--- src/rtl/mips_pkg.sv ---
// rtl/mips_pkg.sv - shared widths and arbiter state encoding for the memory port arbiter
package mips_pkg;

  localparam int MIPS_ADDR_W     = 32;
  localparam int MIPS_DATA_W     = 32;
  localparam int ARB_TIMEOUT_CYC = 16;

  localparam int ARB_ST_W = 2;
  localparam logic [ARB_ST_W-1:0] ARB_IDLE   = 2'd0;
  localparam logic [ARB_ST_W-1:0] ARB_BUSY_D = 2'd1;
  localparam logic [ARB_ST_W-1:0] ARB_BUSY_I = 2'd2;
  localparam logic [ARB_ST_W-1:0] ARB_DONE   = 2'd3;

  function automatic logic arb_is_busy(input logic [ARB_ST_W-1:0] st);
    return (st == ARB_BUSY_D) || (st == ARB_BUSY_I);
  endfunction

endpackage

--- src/rtl/arb_timeout_ctr.sv ---
// rtl/arb_timeout_ctr.sv - wait-cycle counter that flags an expired memory transaction
module arb_timeout_ctr #(
  parameter int TIMEOUT_CYC = 16
) (
  input  logic i_clk,
  input  logic i_rst,
  input  logic i_clr,
  input  logic i_en,
  output logic o_expired
);

  localparam int  CNT_W    = (TIMEOUT_CYC > 2) ? $clog2(TIMEOUT_CYC) : 1;
  localparam int  LAST_INT = (TIMEOUT_CYC > 0) ? TIMEOUT_CYC - 1 : 0;
  localparam logic [CNT_W-1:0] LAST = LAST_INT[CNT_W-1:0];
  localparam bit  ENABLED  = (TIMEOUT_CYC != 0);

  logic [CNT_W-1:0] r_cnt;

  // Saturates at LAST so a disabled or unqualified count can never wrap.
  always_ff @(posedge i_clk or posedge i_rst) begin
    if (i_rst) begin
      r_cnt <= '0;
    end else if (i_clr) begin
      r_cnt <= '0;
    end else if (i_en && (r_cnt != LAST)) begin
      r_cnt <= r_cnt + 1'b1;
    end
  end

  assign o_expired = ENABLED && (r_cnt == LAST);

endmodule

--- src/rtl/mem_port_arbiter.sv ---
// rtl/mem_port_arbiter.sv - shares one single-ported memory between the IF and MEM pipeline stages
module mem_port_arbiter
  import mips_pkg::*;
#(
  parameter int ADDR_W      = MIPS_ADDR_W,
  parameter int DATA_W      = MIPS_DATA_W,
  parameter int TIMEOUT_CYC = ARB_TIMEOUT_CYC
) (
  input  logic              Clk,
  input  logic              Rst,
  input  logic              if_req,
  input  logic [ADDR_W-1:0] if_addr,
  output logic [DATA_W-1:0] if_rdata,
  output logic              if_ack,
  input  logic              d_req,
  input  logic              d_we,
  input  logic [ADDR_W-1:0] d_addr,
  input  logic [DATA_W-1:0] d_wdata,
  output logic [DATA_W-1:0] d_rdata,
  output logic              d_ack,
  output logic              mem_req,
  output logic              mem_we,
  output logic [ADDR_W-1:0] mem_addr,
  output logic [DATA_W-1:0] mem_wdata,
  input  logic [DATA_W-1:0] mem_rdata,
  input  logic              mem_ready,
  output logic              pipe_stall,
  output logic              bus_err
);

  logic [ARB_ST_W-1:0] r_state;
  logic                r_mem_req;
  logic                r_mem_we;
  logic [ADDR_W-1:0]   r_mem_addr;
  logic [DATA_W-1:0]   r_mem_wdata;
  logic [DATA_W-1:0]   r_if_rdata;
  logic [DATA_W-1:0]   r_d_rdata;
  logic                r_if_ack;
  logic                r_d_ack;
  logic                r_bus_err;

  logic                w_idle;
  logic                w_busy;
  logic                w_grant;
  logic                w_expired;
  logic                w_finish;
  logic [DATA_W-1:0]   w_rdata_cap;

  assign w_idle  = (r_state == ARB_IDLE);
  assign w_busy  = arb_is_busy(r_state);
  assign w_grant = w_idle && (d_req || if_req);

  arb_timeout_ctr #(
    .TIMEOUT_CYC(TIMEOUT_CYC)
  ) u_timeout (
    .i_clk    (Clk),
    .i_rst    (Rst),
    .i_clr    (w_grant),
    .i_en     (w_busy && !mem_ready),
    .o_expired(w_expired)
  );

  // A ready arriving on the abort cycle still completes the access normally.
  assign w_finish    = w_busy && (mem_ready || w_expired);
  assign w_rdata_cap = mem_ready ? mem_rdata : '0;

  always_ff @(posedge Clk or posedge Rst) begin
    if (Rst) begin
      r_state     <= ARB_IDLE;
      r_mem_req   <= 1'b0;
      r_mem_we    <= 1'b0;
      r_mem_addr  <= '0;
      r_mem_wdata <= '0;
      r_if_rdata  <= '0;
      r_d_rdata   <= '0;
      r_if_ack    <= 1'b0;
      r_d_ack     <= 1'b0;
      r_bus_err   <= 1'b0;
    end else begin
      case (r_state)
        ARB_IDLE: begin
          // Data side wins: its instruction is older in the pipeline.
          if (d_req) begin
            r_state     <= ARB_BUSY_D;
            r_mem_req   <= 1'b1;
            r_mem_we    <= d_we;
            r_mem_addr  <= d_addr;
            r_mem_wdata <= d_we ? d_wdata : '0;
          end else if (if_req) begin
            r_state     <= ARB_BUSY_I;
            r_mem_req   <= 1'b1;
            r_mem_we    <= 1'b0;
            r_mem_addr  <= if_addr;
            r_mem_wdata <= '0;
          end
        end
        ARB_BUSY_D, ARB_BUSY_I: begin
          if (w_finish) begin
            r_state     <= ARB_DONE;
            r_mem_req   <= 1'b0;
            r_mem_we    <= 1'b0;
            r_mem_wdata <= '0;
            r_bus_err   <= !mem_ready;
            if (r_state == ARB_BUSY_D) begin
              r_d_ack   <= 1'b1;
              r_d_rdata <= w_rdata_cap;
            end else begin
              r_if_ack   <= 1'b1;
              r_if_rdata <= w_rdata_cap;
            end
          end
        end
        default: begin
          r_state   <= ARB_IDLE;
          r_if_ack  <= 1'b0;
          r_d_ack   <= 1'b0;
          r_bus_err <= 1'b0;
        end
      endcase
    end
  end

  assign mem_req    = r_mem_req;
  assign mem_we     = r_mem_we;
  assign mem_addr   = r_mem_addr;
  assign mem_wdata  = r_mem_wdata;
  assign if_rdata   = r_if_rdata;
  assign d_rdata    = r_d_rdata;
  assign if_ack     = r_if_ack;
  assign d_ack      = r_d_ack;
  assign bus_err    = r_bus_err;
  assign pipe_stall = (if_req && !r_if_ack) || (d_req && !r_d_ack);

endmodule

--- config.mk ---
export PLATFORM = ihp-sg13g2
export DESIGN_NAME = mem_port_arbiter
export DESIGN_NICKNAME = d
export VERILOG_FILES = /design/src/rtl/mips_pkg.sv /design/src/rtl/arb_timeout_ctr.sv /design/src/rtl/mem_port_arbiter.sv
export SDC_FILE = /design/constraint.sdc
export NUM_CORES = 1
export LEC_CHECK = 0
export BUFFER_PORTS_ARGS = -buffer_cell sg13g2_buf_2
export CORE_MARGIN = 20
export CORE_UTILIZATION = 52
export CTS_BUF_LIST = sg13g2_buf_4
export DETAILED_ROUTE_END_ITERATION = 12
export PLACE_DENSITY = 0.92
export SLEW_MARGIN = 20
export SYNTH_ARGS = -nofsm -noshare
export SYNTH_HDL_FRONTEND = slang
export SYNTH_HIERARCHICAL = 1
export SYNTH_SLANG_ARGS = --single-unit
--- constraint.sdc ---
create_clock -name Clk -period 4.7 [get_ports Clk]
set_clock_uncertainty 0.2 [all_clocks]
set_input_delay 0.94 -clock Clk [delete_from_list [all_inputs] [get_ports Clk]]
set_output_delay 0.94 -clock Clk [all_outputs]
set_load 0.05 [all_outputs]
==> out/metrics.csv, run 1 <==
stage,metric,value,unit
synth,yosys_warnings,4,
power_and_ir_drop,power_density,348,mW/mm^2
clocking,htreeDepth,5,
timing,final-hold-violation-count,0,
synth,postSynthNetCount,799,
setup_path,cp_top_family,buffers and inverters,
timing,maxSlewHeadroom,0.887,
timing,post-route-worst-setup-slack,2.18,ns
setup_path,worst_path_most_repeated_cell,sg13g2_buf_2,
detailed_routing,detail_route.iter0.violations,460,
power_and_ir_drop,sequentialPowerShare,0.476,
setup_path,crit-reg2reg-capture,if_rdata[23],
floorplanning,num_rows,39,
synth,synth_area_per_cell,18.4,sq um
flow_run,cap_viol_max_count,0,
synth,dominant_register_cell_in_the_synthesized_netlist,sg13g2_dfrbpq_1,
synth,syn_area,0.0122,sq mm
floorplanning,io-pin-count,268,
synth,synth_cell_types,26,
placement,hpwlAfterDp,23500,um
setup_path,critical_path.startpoint,d_req,
power_and_ir_drop,peak_supply_drop,0.00508,V
grt,antenna_violations_before_repair,0,
cells_and_area,finalNetCount,1151,
clocking,root_buffer,sg13g2_buf_4,
setup_path,startpoint_type_of_the_worst_setup_path,input port,
grt,grt_util_all_layers,0.103,
timing,setup_violations,0,
grt,grt_pass1_vias,5989,
cells_and_area,area_delta_synth_final,24.0,%
min_path,hold_path_class,flip-flop to flip-flop,
cells_and_area,post-route-cell-area,0.0152,sq mm
power_and_ir_drop,pleak,566,nW
clocking,post-cts-setup-buffers,0,
placement,gp_routability_congestion,0.543,
setup_path,rrSetupSlack,2.76,ns
timing,unrepaired_setup_endpoints_after_global_routing,no,
setup_path,worst-path-max-fanout,5,
clocking,cts_sinks,139,
power_and_ir_drop,cell_int_power,3.35,mW
detailed_routing,via_count,5778,
floorplanning,floorplan.initialDensity,0.541,
synth,postSynthCellCount,665,
placement,post-place-cells,966,
setup_path,class_of_the_most_critical_setup_path,input port to primary output,
placement,placedInstanceArea,0.0144,sq mm
timing,final.period_utilization,0.536,
cells_and_area,final_cells,1026,
timing,setup_total_negative_slack,0,ns
setup_path,crit_path_end_kind,primary output,
power_and_ir_drop,power.combinational.fraction,0.391,
cells_and_area,num_antenna_cells,0,
setup_path,critPathMaxStageDelay,0.18,ns
clocking,cts_tree,built,
synth,synth_seq_area_share,0.557,
clocking,path_clk_slew,0.04,ns
detailed_routing,drt_pass1_iterations,4,
setup_path,cp_slowest_cell,sg13g2_buf_2,
floorplanning,design.core.area,0.0226,sq mm
clocking,cts_repair_resize_count,0,
clocking,clk-insertion-delay-late,0.39,ns
detailed_routing,detailed_route_wire_length,29500,um
detailed_routing,routed_wire_length_per_instance,28.8,um
placement,post-place-ws,2.04,ns
setup_path,required_time_of_the_critical_path,3.56,ns
timing,max_slew.worst_pin.slew,0.284,ns
setup_path,critical_path.cell_chain,buf_2 -> inv_1 -> o21ai_1 -> buf_2,
setup_path,arrival,1.38,ns
setup_path,buffers_inverters_on_critical_path,3,
outcome,outcome,"finished, violations left",
setup_path,timing.reg2reg.worst_path_depth,8,
setup_path,setup.worst_path.end,pipe_stall,
clocking,cts.hold.buffers_added,0,
clocking,cts_made_buffers,49,
synth,synth.ff_latch_count,139,
timing,maximum_clock_frequency,0.397,GHz
grt,grt_first_pass_wirelength,43100,um
detailed_routing,detail_route.drc_violations,0,
outcome,violations_in_the_final_reports,max-fanout violations,
power_and_ir_drop,p_switching,1.92,mW
setup_path,cp_num_cells,4,
timing,finalWorstPathRequiredPeriod,2.52,ns
cells_and_area,drive_gt1_frac,0.313,
grt,grt-ovfl-total,0,
setup_path,worst_reg2reg_path_startpoint,u_timeout/r_cnt[2],
timing,finalMaxSlewViolations,0,
floorplanning,die_x,193,um
detailed_routing,drt.antenna.violating_nets,0,
floorplanning,die_area,0.0374,sq mm
floorplanning,well_tap_count,0,
placement,numPortBuffers,267,
grt,grt_start_max_net_pins,17,
detailed_routing,route.detailed.vias_per_inst,5.63,
floorplanning,fp.dieH,193,um
power_and_ir_drop,switching_share,0.365,
power_and_ir_drop,power.share.clock,0.133,
timing,pins_over_their_fanout_limit,1,
cells_and_area,number_of_filler_cells_placed_in_the_layout,1059,
clocking,clockBufferDepth,3,
[layout by cell type (no fill, tap or decap)]
cell type        Yosys  layout
sg13g2_a21o_1       34      34
sg13g2_a21oi_1      40      40
sg13g2_a22oi_1       2       2
sg13g2_and2_1        2       2
sg13g2_and3_1        1       1
sg13g2_and4_1        1       1
sg13g2_buf_1        13      86
sg13g2_buf_2        18     267
sg13g2_buf_4         2      49
sg13g2_dfrbpq_1    139     139
sg13g2_inv_1       138     149
sg13g2_mux2_1       65      65
sg13g2_nand2_1       2       2
sg13g2_nand2_2       1       1
sg13g2_nand2b_1      3       3
sg13g2_nand3_1      66      66
sg13g2_nand4_1       1       1
sg13g2_nor2_1        6       6
sg13g2_nor2_2        2       2
sg13g2_nor2b_1       1       1
sg13g2_nor2b_2       2       2
sg13g2_nor3_1       34      34
sg13g2_o21ai_1      70      70
sg13g2_or2_1         3       3
[cell usage after synthesis, types with 6 or more instances]
master / number / area (sq um)
sg13g2_buf_8: 12 / 283
sg13g2_a21oi_1: 40 / 363
sg13g2_o21ai_1: 70 / 635
sg13g2_a21o_1: 34 / 432
sg13g2_mux2_1: 65 / 1180
sg13g2_inv_1: 138 / 751
sg13g2_buf_16: 7 / 318
sg13g2_buf_2: 18 / 163
sg13g2_nor2_1: 6 / 43.5
sg13g2_dfrbpq_1: 139 / 6810
sg13g2_nor3_1: 34 / 308
sg13g2_nand3_1: 66 / 599
sg13g2_buf_1: 13 / 94.3
[cells by family after synthesis]
family | count (synthesis) | synth area share
simple gates | 125 | 0.0935
compound gates | 146 | 0.119
flops | 139 | 0.557
buf+inv | 190 | 0.134
mux | 65 | 0.0965
[worst min-delay path by stage]
stage	cells after the start	start	to	slack [ns]
finish	2	bus_err	bus_err	0.09
global route	2	bus_err	bus_err	0.12
CTS	2	bus_err	bus_err	0.1
detailed placement	2	bus_err	bus_err	0.08
global placement	2	bus_err	bus_err	0.08
floorplan	2	u_timeout/r_cnt[3]	u_timeout/r_cnt[3]	0.08
[power groups by stage]
| stage | sequential, mW | clock [mW] | combinational, mW |
|---|---|---|---|
| 3_3_place_gp | 2.50 | 0 | 2.03 |
| 2_1_floorplan | 3.30 | 0 | 0.790 |
| 4_1_cts | 2.51 | 0.711 | 2.07 |
| 6_report | 2.51 | 0.701 | 2.06 |
| 5_1_grt | 2.54 | 0.769 | 2.18 |
| 3_5_place_dp | 2.52 | 0 | 2.06 |
[area by class of cell]
type	count	area, sq um	share of cell area
Clock buffer	49	711	0.0469
Sequential cell	139	6810	0.449
Multi-Input combinational cell	336	3770	0.249
Timing Repair Buffer	353	3050	0.201
Inverter	138	751	0.0496
Clock inverter	11	59.9	0.00395
[state kept, by name (all words and copies together), names as in the netlist]
signal           flops
d_ack                1
r_state              2
if_rdata            32
mem_we               1
d_rdata             32
mem_req              1
mem_addr            32
u_timeout/r_cnt      4
mem_wdata           32
if_ack               1
bus_err              1
[stage by stage]
step	util	hold WS (ns)	power, mW
floorplan	-	0.0835	4.09
global placement	0.637	0.0802	4.53
detailed placement	0.637	0.0800	4.59
CTS	0.671	0.0969	5.29
global route	0.671	0.115	5.49
finish	0.671	0.0939	5.27
[layer usage]
metal	share of wire	wire length, um	vias up	global-route usage
Metal2	0.57	16900	2624	0.283
Metal3	0.40	11700	163	0.144
Metal5	0	0	-	0
Metal4	0.030	891	0	0.00192
Metal1	-	-	2991	-
[worst register-to-register path, stage delays in order (launching register included)]
cell and delay [ns]:
sg13g2_dfrbpq_1 0.22, sg13g2_nand3_1 0.13, sg13g2_nor2_1 0.16, sg13g2_or2_1 0.17, sg13g2_buf_1 0.19, sg13g2_and2_1 0.22
sg13g2_buf_1 0.19, sg13g2_buf_1 0.23, sg13g2_o21ai_1 0.12
No activity file was read; power rests on OpenSTA's default activity.
==> run 2: changes to the inputs <==
Settings changed: CORE_UTILIZATION 52 to 47, PLACE_DENSITY 0.92 to 0.88.
Clock period 4.7 ns to 2.3 ns, I/O delays scaled along.
==> run 2 against run 1 <==
Against the previous run:
- clock power increased by 100%
- the flow still finishes with violations (max-fanout violations)
- setup slack got worse by 1.6 ns
- sequential power increased by 100%
- via count decreased by 0.26%
- global-route usage decreased by 0.84 points
==> out/metrics.csv, run 2 (synthesis gave the netlist of run 1 again) <==
stage,metric,value,unit
grt,antenna_violations_before_repair,0,
floorplanning,io-pin-count,268,
timing,setup_total_negative_slack,0,ns
cells_and_area,post-route-cell-area,0.0152,sq mm
setup_path,rrSetupSlack,0.57,ns
detailed_routing,drt_pass1_iterations,5,
grt,grt_pass1_vias,5989,
min_path,whs_path_depth,3,
timing,unrepaired_setup_endpoints_after_global_routing,no,
timing,final-hold-violation-count,0,
timing,finalMaxSlewViolations,0,
cells_and_area,layout_commonest_cell,sg13g2_buf_2,
setup_path,class_of_the_most_critical_setup_path,flip-flop to flip-flop,
timing,final.period_utilization,0.754,
timing,maxSlewHeadroom,0.865,
setup_path,worst-path-max-fanout,8,
min_path,hold_path_class,input port to flip-flop,
placement,numPortBuffers,267,
grt,grt_first_pass_wirelength,42900,um
setup_path,critPathMaxStageDelay,0.22,ns
clocking,cts_tree,built,
outcome,outcome,"finished, violations left",
cells_and_area,area_occupied_by_multi_input_gates,0.00377,sq mm
timing,pins_over_their_fanout_limit,1,
clocking,path_clk_slew,0.04,ns
cells_and_area,number_of_filler_cells_placed_in_the_layout,1288,
clocking,post-cts-setup-buffers,0,
power_and_ir_drop,totalPowerFinal,10.8,mW
clocking,cts_sinks,139,
setup_path,timing.reg2reg.worst_path_depth,8,
floorplanning,fp.dieH,201,um
power_and_ir_drop,power_density,710,mW/mm^2
detailed_routing,detail_route.drc_violations,0,
cells_and_area,finalNetCount,1158,
detailed_routing,route.detailed.vias_per_inst,5.58,
floorplanning,floorplan.initialDensity,0.490,
setup_path,cp_slowest_cell,sg13g2_dfrbpq_1,
grt,grt-ovfl-total,0,
setup_path,arrival,1.81,ns
setup_path,startpoint_type_of_the_worst_setup_path,flip-flop,
placement,placedInstanceArea,0.0144,sq mm
clocking,clockBufferDepth,3,
detailed_routing,detail_route.iter0.violations,335,
clocking,htreeDepth,5,
floorplanning,num_rows,41,
power_and_ir_drop,peak_supply_drop,0.00510,V
setup_path,buffers_inverters_on_critical_path,3,
setup_path,critical_path.cell_chain,nand3_1 -> nor2_1 -> or2_1 -> buf_1 -> buf_1 -> buf_1 -> a21oi_1 -> a21o_1,
setup_path,crit_path_end_kind,flip-flop,
outcome,violations_in_the_final_reports,max-fanout violations,
clocking,root_buffer,sg13g2_buf_4,
timing,setup_violations,0,
cells_and_area,num_antenna_cells,0,
cells_and_area,area_delta_synth_final,24.6,%
grt,grt_util_all_layers,0.0949,
cells_and_area,layout.cells.most_common_list,"sg13g2_buf_2, sg13g2_inv_1, sg13g2_dfrbpq_1, sg13g2_buf_1, sg13g2_o21ai_1",
cells_and_area,drive_gt1_frac,0.318,
flow_run,cap_viol_max_count,0,
detailed_routing,detailed_route_wire_length,29500,um
detailed_routing,drt.antenna.violating_nets,0,
timing,maximum_clock_frequency,0.577,GHz
detailed_routing,via_count,5763,
placement,hpwlAfterDp,23500,um
setup_path,required_time_of_the_critical_path,2.37,ns
floorplanning,die_area,0.0405,sq mm
power_and_ir_drop,pleak,702,nW
floorplanning,well_tap_count,0,
timing,finalWorstPathRequiredPeriod,1.73,ns
floorplanning,die_x,201,um
clocking,cts_made_buffers,49,
detailed_routing,routed_wire_length_per_instance,28.6,um
setup_path,cp_top_family,buffers and inverters,
setup_path,worst_path_most_repeated_cell,sg13g2_buf_1,
grt,grt_start_max_net_pins,17,
clocking,clk-insertion-delay-late,0.39,ns
placement,gp_routability_congestion,0.549,
timing,max_slew.worst_pin.slew,0.339,ns
setup_path,cp_num_cells,8,
cells_and_area,layout.area.seq,0.00681,sq mm
floorplanning,design.core.area,0.0249,sq mm
[run 2: changes by cell type in the layout (fill, tap and decap cells not counted), sizes merged]
cell	change
buf	+6
dlygate4sd3	+1
[run 2: final cells by class]
class                      count  area share
sequential                   139       0.447
timing repair buffer         360       0.205
multi-input combinational    336       0.248
clock buffer                  49      0.0467
clock inverter                11     0.00393
inverter                     138      0.0494
[run 2: what timing repair did]
item                      4_1_cts  5_1_grt
gates resized for setup         0        0
hold buffers                    0        1
hold endpoints to repair        0        1
[run 2: worst paths after layout]
kind	to	start
hold reg to reg	if_rdata[19]	if_rdata[19]
max in group asynchronous	mem_addr[6]	Rst
setup / recovery	mem_wdata[12]	u_timeout/r_cnt[2]
hold / removal	d_rdata[8]	mem_rdata[8]
min in group asynchronous	u_timeout/r_cnt[0]	Rst
setup reg to reg	mem_wdata[12]	u_timeout/r_cnt[2]
[run 2: per-stage QoR]
step                std cells  setup WS (ns)   util  hold slack, ns
floorplan                 665          0.253      -          0.0835
global placement          972          0.506  0.580          0.0767
detailed placement        972          0.487  0.580          0.0829
CTS                      1032          0.578  0.610          0.0133
global route             1033          0.362  0.611        0.000209
finish                   1033          0.566  0.611          0.0407
[run 2: per-layer routing]
| layer | routed length (um) | share of wire | global-route usage | vias to the layer above |
|---|---|---|---|---|
| Metal5 | 0 | 0 | 0 | - |
| Metal1 | - | - | - | 3018 |
| Metal3 | 12100 | 0.41 | 0.139 | 114 |
| Metal2 | 16600 | 0.56 | 0.252 | 2631 |
| Metal4 | 747 | 0.025 | 0.000772 | 0 |
[run 2: worst register-to-register path: cells and delay by family, from the launching register on]
| kind | cells | stage delay, ns |
|---|---|---|
| simple gates | 3 | 0.47 |
| compound gates | 2 | 0.22 |
| flops | 1 | 0.22 |
| buf+inv | 3 | 0.51 |
[run 2: report_power, final]
| group | internal (mW) | switching, mW |
|---|---|---|
| logic | 1.33 | 2.93 |
| clock network | 0.790 | 0.637 |
| registers | 4.74 | 0.374 |
